==> config.mk <==
export PLATFORM = asap7
export DESIGN_NAME = reset_sequencer
export DESIGN_NICKNAME = d
export VERILOG_FILES = /design/src/rtl/reset_sequencer_pkg.sv /design/src/rtl/reset_sequencer_sync2.sv /design/src/rtl/reset_sequencer.sv
export SDC_FILE = /design/constraint.sdc
export NUM_CORES = 1
export LEC_CHECK = 0
export ABC_AREA = 1
export ABC_CLOCK_PERIOD_IN_PS = 370
export BUFFER_PORTS_ARGS = -buffer_cell BUFx2_ASAP7_75t_R
export CAP_MARGIN = 20
export CORE_ASPECT_RATIO = 0.5
export CORE_MARGIN = 3
export CORE_UTILIZATION = 38
export CORNER = TC
export DETAILED_ROUTE_END_ITERATION = 12
export PLACE_DENSITY = 0.6
export SYNTH_ARGS = -nofsm -noshare
export SYNTH_HDL_FRONTEND = slang
export SYNTH_SLANG_ARGS = --single-unit
==> constraint.sdc <==
# times in ps, capacitances in fF
create_clock -name clk -period 370 [get_ports clk]
set_input_delay 0 -clock clk [delete_from_list [all_inputs] [get_ports clk]]
set_output_delay 0 -clock clk [all_outputs]
set_load 10 [all_outputs]
==> src/rtl/reset_sequencer_pkg.sv <==
// Shared definitions for the staged reset sequencer.
package reset_sequencer_pkg;

  localparam int unsigned DEF_N_DOMAINS   = 3;
  localparam int unsigned DEF_LOCK_CYCLES = 1024;
  localparam int unsigned DEF_STAGE_GAP   = 16;

  // One counter covers both lock qualification (up to 65535) and stage gaps.
  localparam int unsigned CNT_W = 16;
  // Domain index width, enough for up to 8 domains.
  localparam int unsigned IDX_W = 3;

  typedef enum logic [2:0] {
    ST_WAIT_LOCK = 3'd0,
    ST_STABLE    = 3'd1,
    ST_RELEASE   = 3'd2,
    ST_RUN       = 3'd3,
    ST_SOFT      = 3'd4
  } state_e;

endpackage

==> src/rtl/reset_sequencer_sync2.sv <==
// Two-flop synchronizer with asynchronous active-low clear.
module sync2 (
  input  logic clk,
  input  logic rst_n,
  input  logic d,
  output logic q
);

  logic meta;

  // First flop may go metastable; second flop gives the clean level.
  always_ff @(posedge clk or negedge rst_n) begin
    if (!rst_n) begin
      meta <= 1'b0;
      q    <= 1'b0;
    end else begin
      meta <= d;
      q    <= meta;
    end
  end

endmodule

==> src/rtl/reset_sequencer.sv <==
// Staged reset release after PLL lock qualification, with software re-sequencing.
module reset_sequencer
  import reset_sequencer_pkg::*;
#(
  parameter int unsigned N_DOMAINS   = DEF_N_DOMAINS,
  parameter int unsigned LOCK_CYCLES = DEF_LOCK_CYCLES,
  parameter int unsigned STAGE_GAP   = DEF_STAGE_GAP
) (
  input  logic                 clk,
  input  logic                 reset,
  input  logic                 pll_locked,
  input  logic                 soft_req,
  output logic [N_DOMAINS-1:0] rst_out,
  output logic                 ready,
  output logic                 soft_ack
);

  state_e               state_q, state_d;
  logic [CNT_W-1:0]     cnt_q, cnt_d;
  logic [IDX_W-1:0]     idx_q, idx_d;
  logic                 soft_seq_q, soft_seq_d;
  logic [N_DOMAINS-1:0] rst_d;
  logic                 ready_d;
  logic                 ack_d;
  logic                 lock_s;
  logic                 lock_last;
  logic                 gap_last;
  logic                 idx_last;

  sync2 u_sync2 (
    .clk   (clk),
    .rst_n (reset),
    .d     (pll_locked),
    .q     (lock_s)
  );

  assign lock_last = (cnt_q == CNT_W'(LOCK_CYCLES - 1));
  assign gap_last  = (cnt_q == CNT_W'(STAGE_GAP - 1));
  assign idx_last  = (idx_q == IDX_W'(N_DOMAINS - 1));

  // State, sequencing counters and registered outputs.
  always_ff @(posedge clk or negedge reset) begin
    if (!reset) begin
      state_q    <= ST_WAIT_LOCK;
      cnt_q      <= '0;
      idx_q      <= '0;
      soft_seq_q <= 1'b0;
      rst_out    <= '1;
      ready      <= 1'b0;
      soft_ack   <= 1'b0;
    end else begin
      state_q    <= state_d;
      cnt_q      <= cnt_d;
      idx_q      <= idx_d;
      soft_seq_q <= soft_seq_d;
      rst_out    <= rst_d;
      ready      <= ready_d;
      soft_ack   <= ack_d;
    end
  end

  // Next state; lock loss overrides every other event.
  always_comb begin
    state_d    = state_q;
    cnt_d      = cnt_q;
    idx_d      = idx_q;
    soft_seq_d = soft_seq_q;
    case (state_q)
      ST_WAIT_LOCK: begin
        if (lock_s) begin
          state_d = ST_STABLE;
          cnt_d   = '0;
          idx_d   = '0;
        end
      end
      ST_STABLE: begin
        if (lock_last) begin
          state_d = ST_RELEASE;
          cnt_d   = '0;
          idx_d   = '0;
        end else begin
          cnt_d = cnt_q + CNT_W'(1);
        end
      end
      ST_RELEASE: begin
        if (gap_last) begin
          cnt_d = '0;
          if (idx_last) begin
            state_d    = ST_RUN;
            idx_d      = '0;
            soft_seq_d = 1'b0;
          end else begin
            idx_d = idx_q + IDX_W'(1);
          end
        end else begin
          cnt_d = cnt_q + CNT_W'(1);
        end
      end
      ST_RUN: begin
        if (soft_req && !soft_ack) begin
          state_d    = ST_SOFT;
          cnt_d      = '0;
          soft_seq_d = 1'b1;
        end
      end
      ST_SOFT: begin
        if (gap_last) begin
          state_d = ST_RELEASE;
          cnt_d   = '0;
          idx_d   = '0;
        end else begin
          cnt_d = cnt_q + CNT_W'(1);
        end
      end
      default: begin
        state_d    = ST_WAIT_LOCK;
        cnt_d      = '0;
        idx_d      = '0;
        soft_seq_d = 1'b0;
      end
    endcase
    if (state_q != ST_WAIT_LOCK && !lock_s) begin
      state_d    = ST_WAIT_LOCK;
      cnt_d      = '0;
      idx_d      = '0;
      soft_seq_d = 1'b0;
    end
  end

  // Next values of the registered outputs, keyed on the state being entered.
  always_comb begin
    rst_d   = rst_out;
    ready_d = 1'b0;
    ack_d   = 1'b0;
    case (state_d)
      ST_RELEASE: begin
        if (state_q != ST_RELEASE) begin
          rst_d = '1;
        end else if (gap_last) begin
          for (int unsigned i = 0; i < N_DOMAINS; i++) begin
            if (idx_q == IDX_W'(i)) begin
              rst_d[i] = 1'b0;
            end
          end
        end
      end
      ST_RUN: begin
        rst_d   = '0;
        ready_d = 1'b1;
        ack_d   = (state_q == ST_RELEASE) && soft_seq_q;
      end
      default: begin
        rst_d = '1;
      end
    endcase
  end

endmodule

-- Yosys cells after proc, flatten, opt, wreduce, memory -nomap -nowiden
Index checks and enable logic that the tools add are counted.
- add/sub/neg operators: 2
- equal/unequal tests: 23
- mux-type cells: 33
- reduce and logical (&&, ||, !) cells: 16
- operators by type and width (operator ; count):
    $mux 16 ; 5
    $pmux 16 s4 ; 1
    $mux 3 ; 15
    $pmux 3 s5 ; 2
    $ne 3x3->1 const B ; 9
    $add 16x1->16 const B ; 1
    $eq 16x10->1 const B ; 1
    $eq 16x4->1 const B ; 1
    $eq 3x2->1 const B ; 5
    $mux 1 ; 8
    $reduce_and 2->1 ; 4
    $eq 3x1->1 const B ; 2
    $logic_not 3->1 ; 2
    $ne 3x2->1 const B ; 2
    $pmux 3 s2 ; 1
    $reduce_and 5->1 ; 1
    $reduce_and 4->1 ; 1
    $add 3x1->3 const B ; 1
    $eq 3x3->1 const B ; 1
    $logic_and 1x1->1 ; 3
    $pmux 1 s3 ; 1
    $reduce_bool 3->1 ; 1
    $reduce_or 3->1 ; 1
    $logic_not 1->1 ; 2
    3 further kinds ; 3
- register bits after elaboration: 30

-- Depth between registers and ports, before layout
Gate-level depths: netlist of run 1.
- word-level depth: 8
- depth in mapped cells: 10
- mapped depth without buffers: 10

-- Cells and area by module
From an unflattened synthesis of run 1, not the netlist that was laid out.
- cells, all modules: 239
- area, all modules: 31.741 um^2
- by module, submodules not included (module ; instances ; cells an instance ; area each (um^2)):
    reset_sequencer ; 1 ; 234 ; 30.793
    sync2 ; 1 ; 5 ; 0.948

-- Worst setup path before layout of run 1
No wires, ideal clock.
- path kind: register to register
- start: register state_q[0]
- end: register cnt_q[2]
- data arrival time: 260.9 ps
- data required time: 351.3 ps
- setup slack: 90.4 ps
- cell stages (with the launch flop): 9
- buffers on the path: 0
- clock period less this slack: 279.6 ps
- path through: DFFASRHQNx1 -> NAND2x2 -> NOR2x2 -> NOR2x2 -> INVx2 -> NAND2x2 -> NAND2x1 -> XOR2x2 -> AND2x2
- cells in the longest elaborated chain, start to end: 4
- elaborated cells on any way between the ends: 13
- those cells by class: 6 x eq/ne; 2 x mux; 5 x reduce/logical
- ends and longest elaborated chain (item ; line ; source):
    start, declared ; reset_sequencer.sv:18 ; state_e state_q, state_d;
    start signal, assigned ; reset_sequencer.sv:52 ; state_q <= state_d;
    $eq 3x2->1, or another cell as far along ; reset_sequencer.sv:68 ; case (state_q)
    $reduce_or 2->1 (no source line) / $logic_and 1x1->1 (equally long branches) ; -- ;
    $pmux 16 s4, or another cell as far along ; reset_sequencer.sv:68 ;
    $mux 16 / $reduce_and 2->1 (equally long branches) ; -- ;
    end signal, assigned ; reset_sequencer.sv:53 ; cnt_q <= cnt_d;
    end, declared ; reset_sequencer.sv:19 ; logic [CNT_W-1:0] cnt_q, cnt_d;
Several ways; a longest one is shown, not always the timed one.
A chain may end at the register's enable or synchronous reset.

-- Worst setup path after layout of run 1
Ends and elaborated chain as after synthesis.

==> out/results.txt, run 1 <==
status - finished, final reports clean
wire per inst - 1.63 um
Unique masters post-synth - 24
GRT Util Overall - 0.0295
r2r setup slk - 43 ps
CTS Buf Count - 5
Seq pwr share - 0.325
CP arrival - 364 ps
DR vias - 1916
setup bufs post-CTS - 0
HP Start - soft_req
clock slew at reported path FFs - 21 ps
post-synth top area cell - DFFASRHQNx1
fraction of layout cells with a size suffix above 1 - 0.245
antenna-violating nets left - 0
GP Congestion - 0.526
Antenna Cells - 0
clock sinks - 30
starting density of the core - 0.407
hpwl dp - 400 um
Max Root-Sink Buffers - 2
Critical Path Source - state_q[0]
clock power share - 0.311
multi-input logic area - 17.3 um2
Max IR drop VDD - 2780 uV
Setup CP Type - flip-flop to flip-flop
final wirelength - 518 um
maximum clock rate - 3060 MHz
leakage power - 0.0260 uW
Simple-Gate Fraction of Synth Area - 0.356
hold path depth - 4
post-synthesis adder-cell area fraction - 0
fill cell count - 370
Post-layout nets - 277
NetSw - 111 uW
Slew Limit Fails - 0
setup TNS after final layout - 0 ps
TritonCTS clock tree - built
drt pass-1 iters - 2
Max Cap Viol - 0
core area - 75.1 um2
Cells after Synth - 222
final setup violation count - 0
Hold Path End - state_q[2]
async set-reset flop share out of synthesis - 1.00
# H-tree levels - 2
clk_skew - 3.73 ps
Synth Register Bits - 30
Worst path max stage delay - 85 ps
critical path launch point type - flip-flop
Final Cycle Share - 0.882
die height - 12.3 um
die extent in x - 18.7 um
latest clock arrival within the worst-skew pair - 55 ps
Port Buffer Count - 8
Area contributors post-synth - DFFASRHQNx1 (37%), NAND2x1 (12%), NOR2x1 (8.3%), XOR2x2 (5.8%), OAI21x1 (5.0%)
most frequent cells after synthesis - NAND2x1 (42), DFFASRHQNx1 (30), NOR2x1 (29)
Final min period - 327 ps
Internal - 147 uW
Req. time, crit path - 407 ps
register area share after synthesis - 0.372
post-CTS sizing - 0
crit path buf inv count - 1
critical path, cell by cell - NAND2x2, NOR2x2, NOR2x2, INVx2, NAND2x2, NAND2x1, XOR2x2, AND2x2
worst min-delay path class - input port to flip-flop
CP top delay family - simple AND/OR/NAND/NOR gates
synth warn - 1
die area - 231 um2
Starting DRT DRC Count - 25
Slew HR - 0.605
worst slew pin tran - 126 ps
first-pass GRT wire length - 893 um
number of core rows - 22
switching share of power - 0.430
r2r startpoint - state_q[0]
GRT Residual Overflow - 0
Main synth FF type - DFFASRHQNx1
Comb power frac - 0.364
vias per cell - 6.03
largest net degree at the start of global routing - 28
CP endpoint kind - flip-flop
clock root buffer master - BUFx4
final instance area - 35.1 um2
RSZ-0062 raised after global routing - no
slowest CP cell - DFFASRHQNx1
top-area cell type share of the netlist area - 0.372
DRC errors left - 0
Reg2Reg Depth - 8
main combinational cell family by area after synthesis - simple AND/OR/NAND/NOR gates
Hold Violations, Final - 0
vias in the first global route - 1908
DP Area - 33.4 um2
most frequent cell after synthesis - NAND2x1
Compound-Gate Fraction of Synth Area - 0.143
Top Ports - 9
Register Area - 11.4 um2
Syn Std Cell Area - 30.6 um2
XOR/XNOR share of the synthesized area - 0.0682
CP Max Fanout - 12
pwr dens - 7380 nW/um2
reg2reg end - cnt_q[2]
Avg Cell Area, Syn - 0.138 um2
Area Overhead vs Synth - 14.7%
-- logic make-up (layout without fill, tap and decap cells) --
family	count (synthesis)	in the layout
buf+inv	34	57
xor+xnor	13	13
compound gates	35	35
other cells	1	30
simple gates	109	109
flops	30	30
-- area by class of cell --
class                   count  area share
multi-input cells         157       0.494
repair buffers             19      0.0403
well taps                  44      0.0366
flip-flops and latches     30       0.324
clock buffers               8      0.0274
tie cells                  30      0.0374
inverters                  30      0.0395
-- power by group through the flow --
| stage | combinational, uW | clock, uW | sequential, uW |
|---|---|---|---|
| 2_1_floorplan | 83.8 | 0 | 84.7 |
| 3_5_place_dp | 92.4 | 0 | 86.1 |
| 6_report | 94.1 | 80.6 | 84.2 |
| 4_1_cts | 94.3 | 82.5 | 84.1 |
| 3_3_place_gp | 92.1 | 0 | 85.6 |
| 5_1_grt | 98.9 | 85.8 | 84.9 |
-- flip-flops by register name, summed over array words and instances (netlist names) --
| signal | cells |
|---|---|
| ready | 1 |
| idx_q | 3 |
| u_sync2.meta | 1 |
| u_sync2.q | 1 |
| soft_ack | 1 |
| rst_out | 3 |
| state_q | 3 |
| cnt_q | 16 |
| soft_seq_q | 1 |
-- tightest hold or removal path, delay by kind of cell --
kind / cells / cell delay, ps
compound gates: 1 / 9
simple gates: 2 / 48
buf+inv: 1 / 15
-- through the flow --
step           hold WS (ps)  worst slack (ps)  utilization  instances  power [uW]
3_5_place_dp           5.57              45.8        0.446        301         179
6_report               2.94              43.5        0.467        318         259
2_1_floorplan         -26.7              90.4            -        251         169
4_1_cts                1.42              45.3        0.467        318         261
5_1_grt                2.58              32.1        0.467        318         270
3_3_place_gp           5.46              49.6        0.446        301         178
-- layout by cell type (no fill, tap or decap) --
master | Yosys | final
AOI22x1 | 2 | 2
XOR2x2 | 11 | 11
AO21x1 | 2 | 2
BUFx3 | 2 | 2
OR3x1 | 5 | 5
XNOR2x2 | 2 | 2
BUFx10 | 0 | 1
DFFASRHQNx1 | 30 | 30
AND2x2 | 13 | 13
NAND2x2 | 3 | 3
OA21x2 | 2 | 2
INVx1 | 25 | 25
AOI21x1 | 5 | 5
TIEHIx1 | 1 | 30
INVx2 | 5 | 5
NOR3x1 | 5 | 5
AO22x1 | 1 | 1
NAND3x1 | 8 | 8
NAND2x1 | 42 | 42
NOR2x1 | 29 | 29
NOR2x2 | 4 | 4
BUFx4 | 0 | 5
OAI22x1 | 10 | 10
BUFx2 | 0 | 18
OAI21x1 | 13 | 13
BUFx8 | 0 | 1
-- how the worst max path moves through the flow --
stage                     endpoint  slack (ps)  cells after the start
final                     cnt_q[2]          43                      8
after detailed placement  cnt_q[0]          46                      7
after floorplan           cnt_q[2]          90                      8
after global routing      cnt_q[2]          32                      8
after CTS                 cnt_q[2]          45                      8
after global placement    cnt_q[0]          50                      7
-- repair_timing --
action,CTS,global route
hold endpoints to repair,31,0
hold buffers,9,0
setup endpoints to repair,0,0
-- per-layer routing --
layer / global-route usage / vias to the layer above / wire (um)
M7: 0 / - / 0
M6: 0 / 0 / 0
M5: 0.00958 / 0 / 15
M4: 0.00882 / 16 / 24
M3: 0.0558 / 58 / 240
M2: 0.0685 / 1074 / 238
M1: - / 768 / -
No activity file was read; power rests on OpenSTA's default activity.
==> inputs of run 2 (changes only) <==
--- a/config.mk
+++ b/config.mk
@@ -14,7 +14,7 @@
 export CORE_UTILIZATION = 38
 export CORNER = TC
 export DETAILED_ROUTE_END_ITERATION = 12
-export PLACE_DENSITY = 0.6
+export PLACE_DENSITY = 0.68
 export SYNTH_ARGS = -nofsm -noshare
 export SYNTH_HDL_FRONTEND = slang
 export SYNTH_SLANG_ARGS = --single-unit
==> run 2 against run 1 <==
Combinational power up 2.2%. Global-route usage is 0.086 points lower. Sequential cell count unchanged. Die area is the same. Worst hold slack gained 3.7 ps. Non-clock buffer count rose by 2. Worst setup slack better by 21 ps. First-iteration DRC count grew 48%. Clock power grew 0.5%. Critical endpoint unchanged.
==> out/results.txt, run 2 (synthesis results as in run 1) <==
NetSw - 111 uW
clock sinks - 30
GRT Util Overall - 0.0286
Starting DRT DRC Count - 37
die extent in x - 18.7 um
maximum clock rate - 3280 MHz
Port Buffer Count - 8
Slew Limit Fails - 0
r2r startpoint - state_q[0]
Post-Route Utilization - 0.469
worst slew pin tran - 130 ps
Max Cap Viol - 0
Hold Violations, Final - 0
vias in the first global route - 1854
Area Overhead vs Synth - 15.2%
final wirelength - 522 um
Internal - 149 uW
switching share of power - 0.427
critical path launch point type - flip-flop
CP endpoint kind - flip-flop
clk_skew - 3.47 ps
clock slew at reported path FFs - 21 ps
fraction of layout cells with a size suffix above 1 - 0.250
antenna-violating nets left - 0
r2r setup slk - 65 ps
RSZ-0062 raised after global routing - no
starting density of the core - 0.407
post-CTS sizing - 0
hold path depth - 5
Slew HR - 0.593
die height - 12.3 um
DR vias - 1947
setup TNS after final layout - 0 ps
clock power share - 0.310
Hold Path End - soft_seq_q
most common cell after layout, fill and taps aside - NAND2x1
latest clock arrival within the worst-skew pair - 55 ps
Comb power frac - 0.369
clock root buffer master - BUFx4
GRT Residual Overflow - 0
Top Ports - 9
Post-layout nets - 279
DRC errors left - 0
CTS Buf Count - 5
Setup CP Type - flip-flop to flip-flop
CP Max Fanout - 6
setup bufs post-CTS - 0
largest net degree at the start of global routing - 28
Max IR drop VDD - 2420 uV
die area - 231 um2
TritonCTS clock tree - built
# H-tree levels - 2
drt pass-1 iters - 4
reg2reg end - cnt_q[2]
max reg flops - 16
Final min period - 305 ps
core area - 75.1 um2
CTS Hold Buffers Added - 10
Final Cycle Share - 0.825
wire per inst - 1.63 um
Max Root-Sink Buffers - 2
hpwl dp - 408 um
vias per cell - 6.08
final setup violation count - 0
status - finished, final reports clean
GP Congestion - 0.536
first-pass GRT wire length - 874 um
number of core rows - 22
worst min-delay path class - input port to flip-flop
pwr dens - 7410 nW/um2
Antenna Cells - 0
most frequent cells in the layout - NAND2x1 (42), DFFASRHQNx1 (30), TIEHIx1 (30)
HP Start - soft_req
Req. time, crit path - 408 ps
leakage power - 0.0262 uW
Design Power - 261 uW
Seq pwr share - 0.321
Reg2Reg Depth - 8
most flop-heavy register - cnt_q
CP arrival - 343 ps
## run 2: cell types whose count changed in the layout (fill, tap and decap cells not counted)
cell	delta
BUFx2	+1
BUFx3	+1
## run 2: worst max-delay path by stage
stage                     slack (ps)  cells past startpoint        from        to
final                             65                      8  state_q[0]  cnt_q[2]
after global routing              56                      8  state_q[0]  cnt_q[2]
after CTS                         66                      8  state_q[0]  cnt_q[2]
after detailed placement          72                      8  state_q[0]  cnt_q[2]
after global placement            72                      8  state_q[0]  cnt_q[2]
after floorplan                   90                      8  state_q[0]  cnt_q[2]
## run 2: metal layers
metal | wire length [um] | vias up | GRT usage
M1 | - | 772 | -
M2 | 219 | 1107 | 0.0626
M3 | 266 | 56 | 0.0588
M4 | 21 | 12 | 0.00594
M5 | 14 | 0 | 0.0105
M6 | 0 | 0 | 0
M7 | 0 | - | 0
## run 2: power groups by stage
stage                     registers [uW]  logic (uW)  clock network, uW
after detailed placement            85.7        94.7                  0
after CTS                           84.0        96.4               82.3
final                               83.8        96.2               81.0
after floorplan                     84.7        83.8                  0
after global placement              85.7        93.5                  0
after global routing                84.6         101               85.9
## run 2: cell type report
type | instances | area [um2]
repair buffers | 21 | 1.57
fillers | 369 | 39.8
tie cells | 30 | 1.31
multi-input cells | 157 | 17.3
flip-flops and latches | 30 | 11.4
inverters | 30 | 1.39
well taps | 44 | 1.28
clock buffers | 8 | 0.962
## run 2: metrics by stage
stage               hold WS (ps)  cell area [um2]  std cells  worst slack [ps]
global placement            5.60             33.5        302              71.9
detailed placement          5.70             33.5        302              71.6
floorplan                  -26.7             31.8        251              90.4
global route                6.74             35.2        320              56.2
CTS                         5.66             35.2        320              66.0
finish                      6.59             35.2        320              64.9
## run 2: worst max-delay path, cell delays in order (launching register included)
cell,delay [ps]
DFFASRHQNx1,85
NAND2x2,30
NOR2x2,20
NOR2x2,18
INVx2,23
NAND2x2,31
NAND2x1,22
XOR2x2,37
AND2x2,19
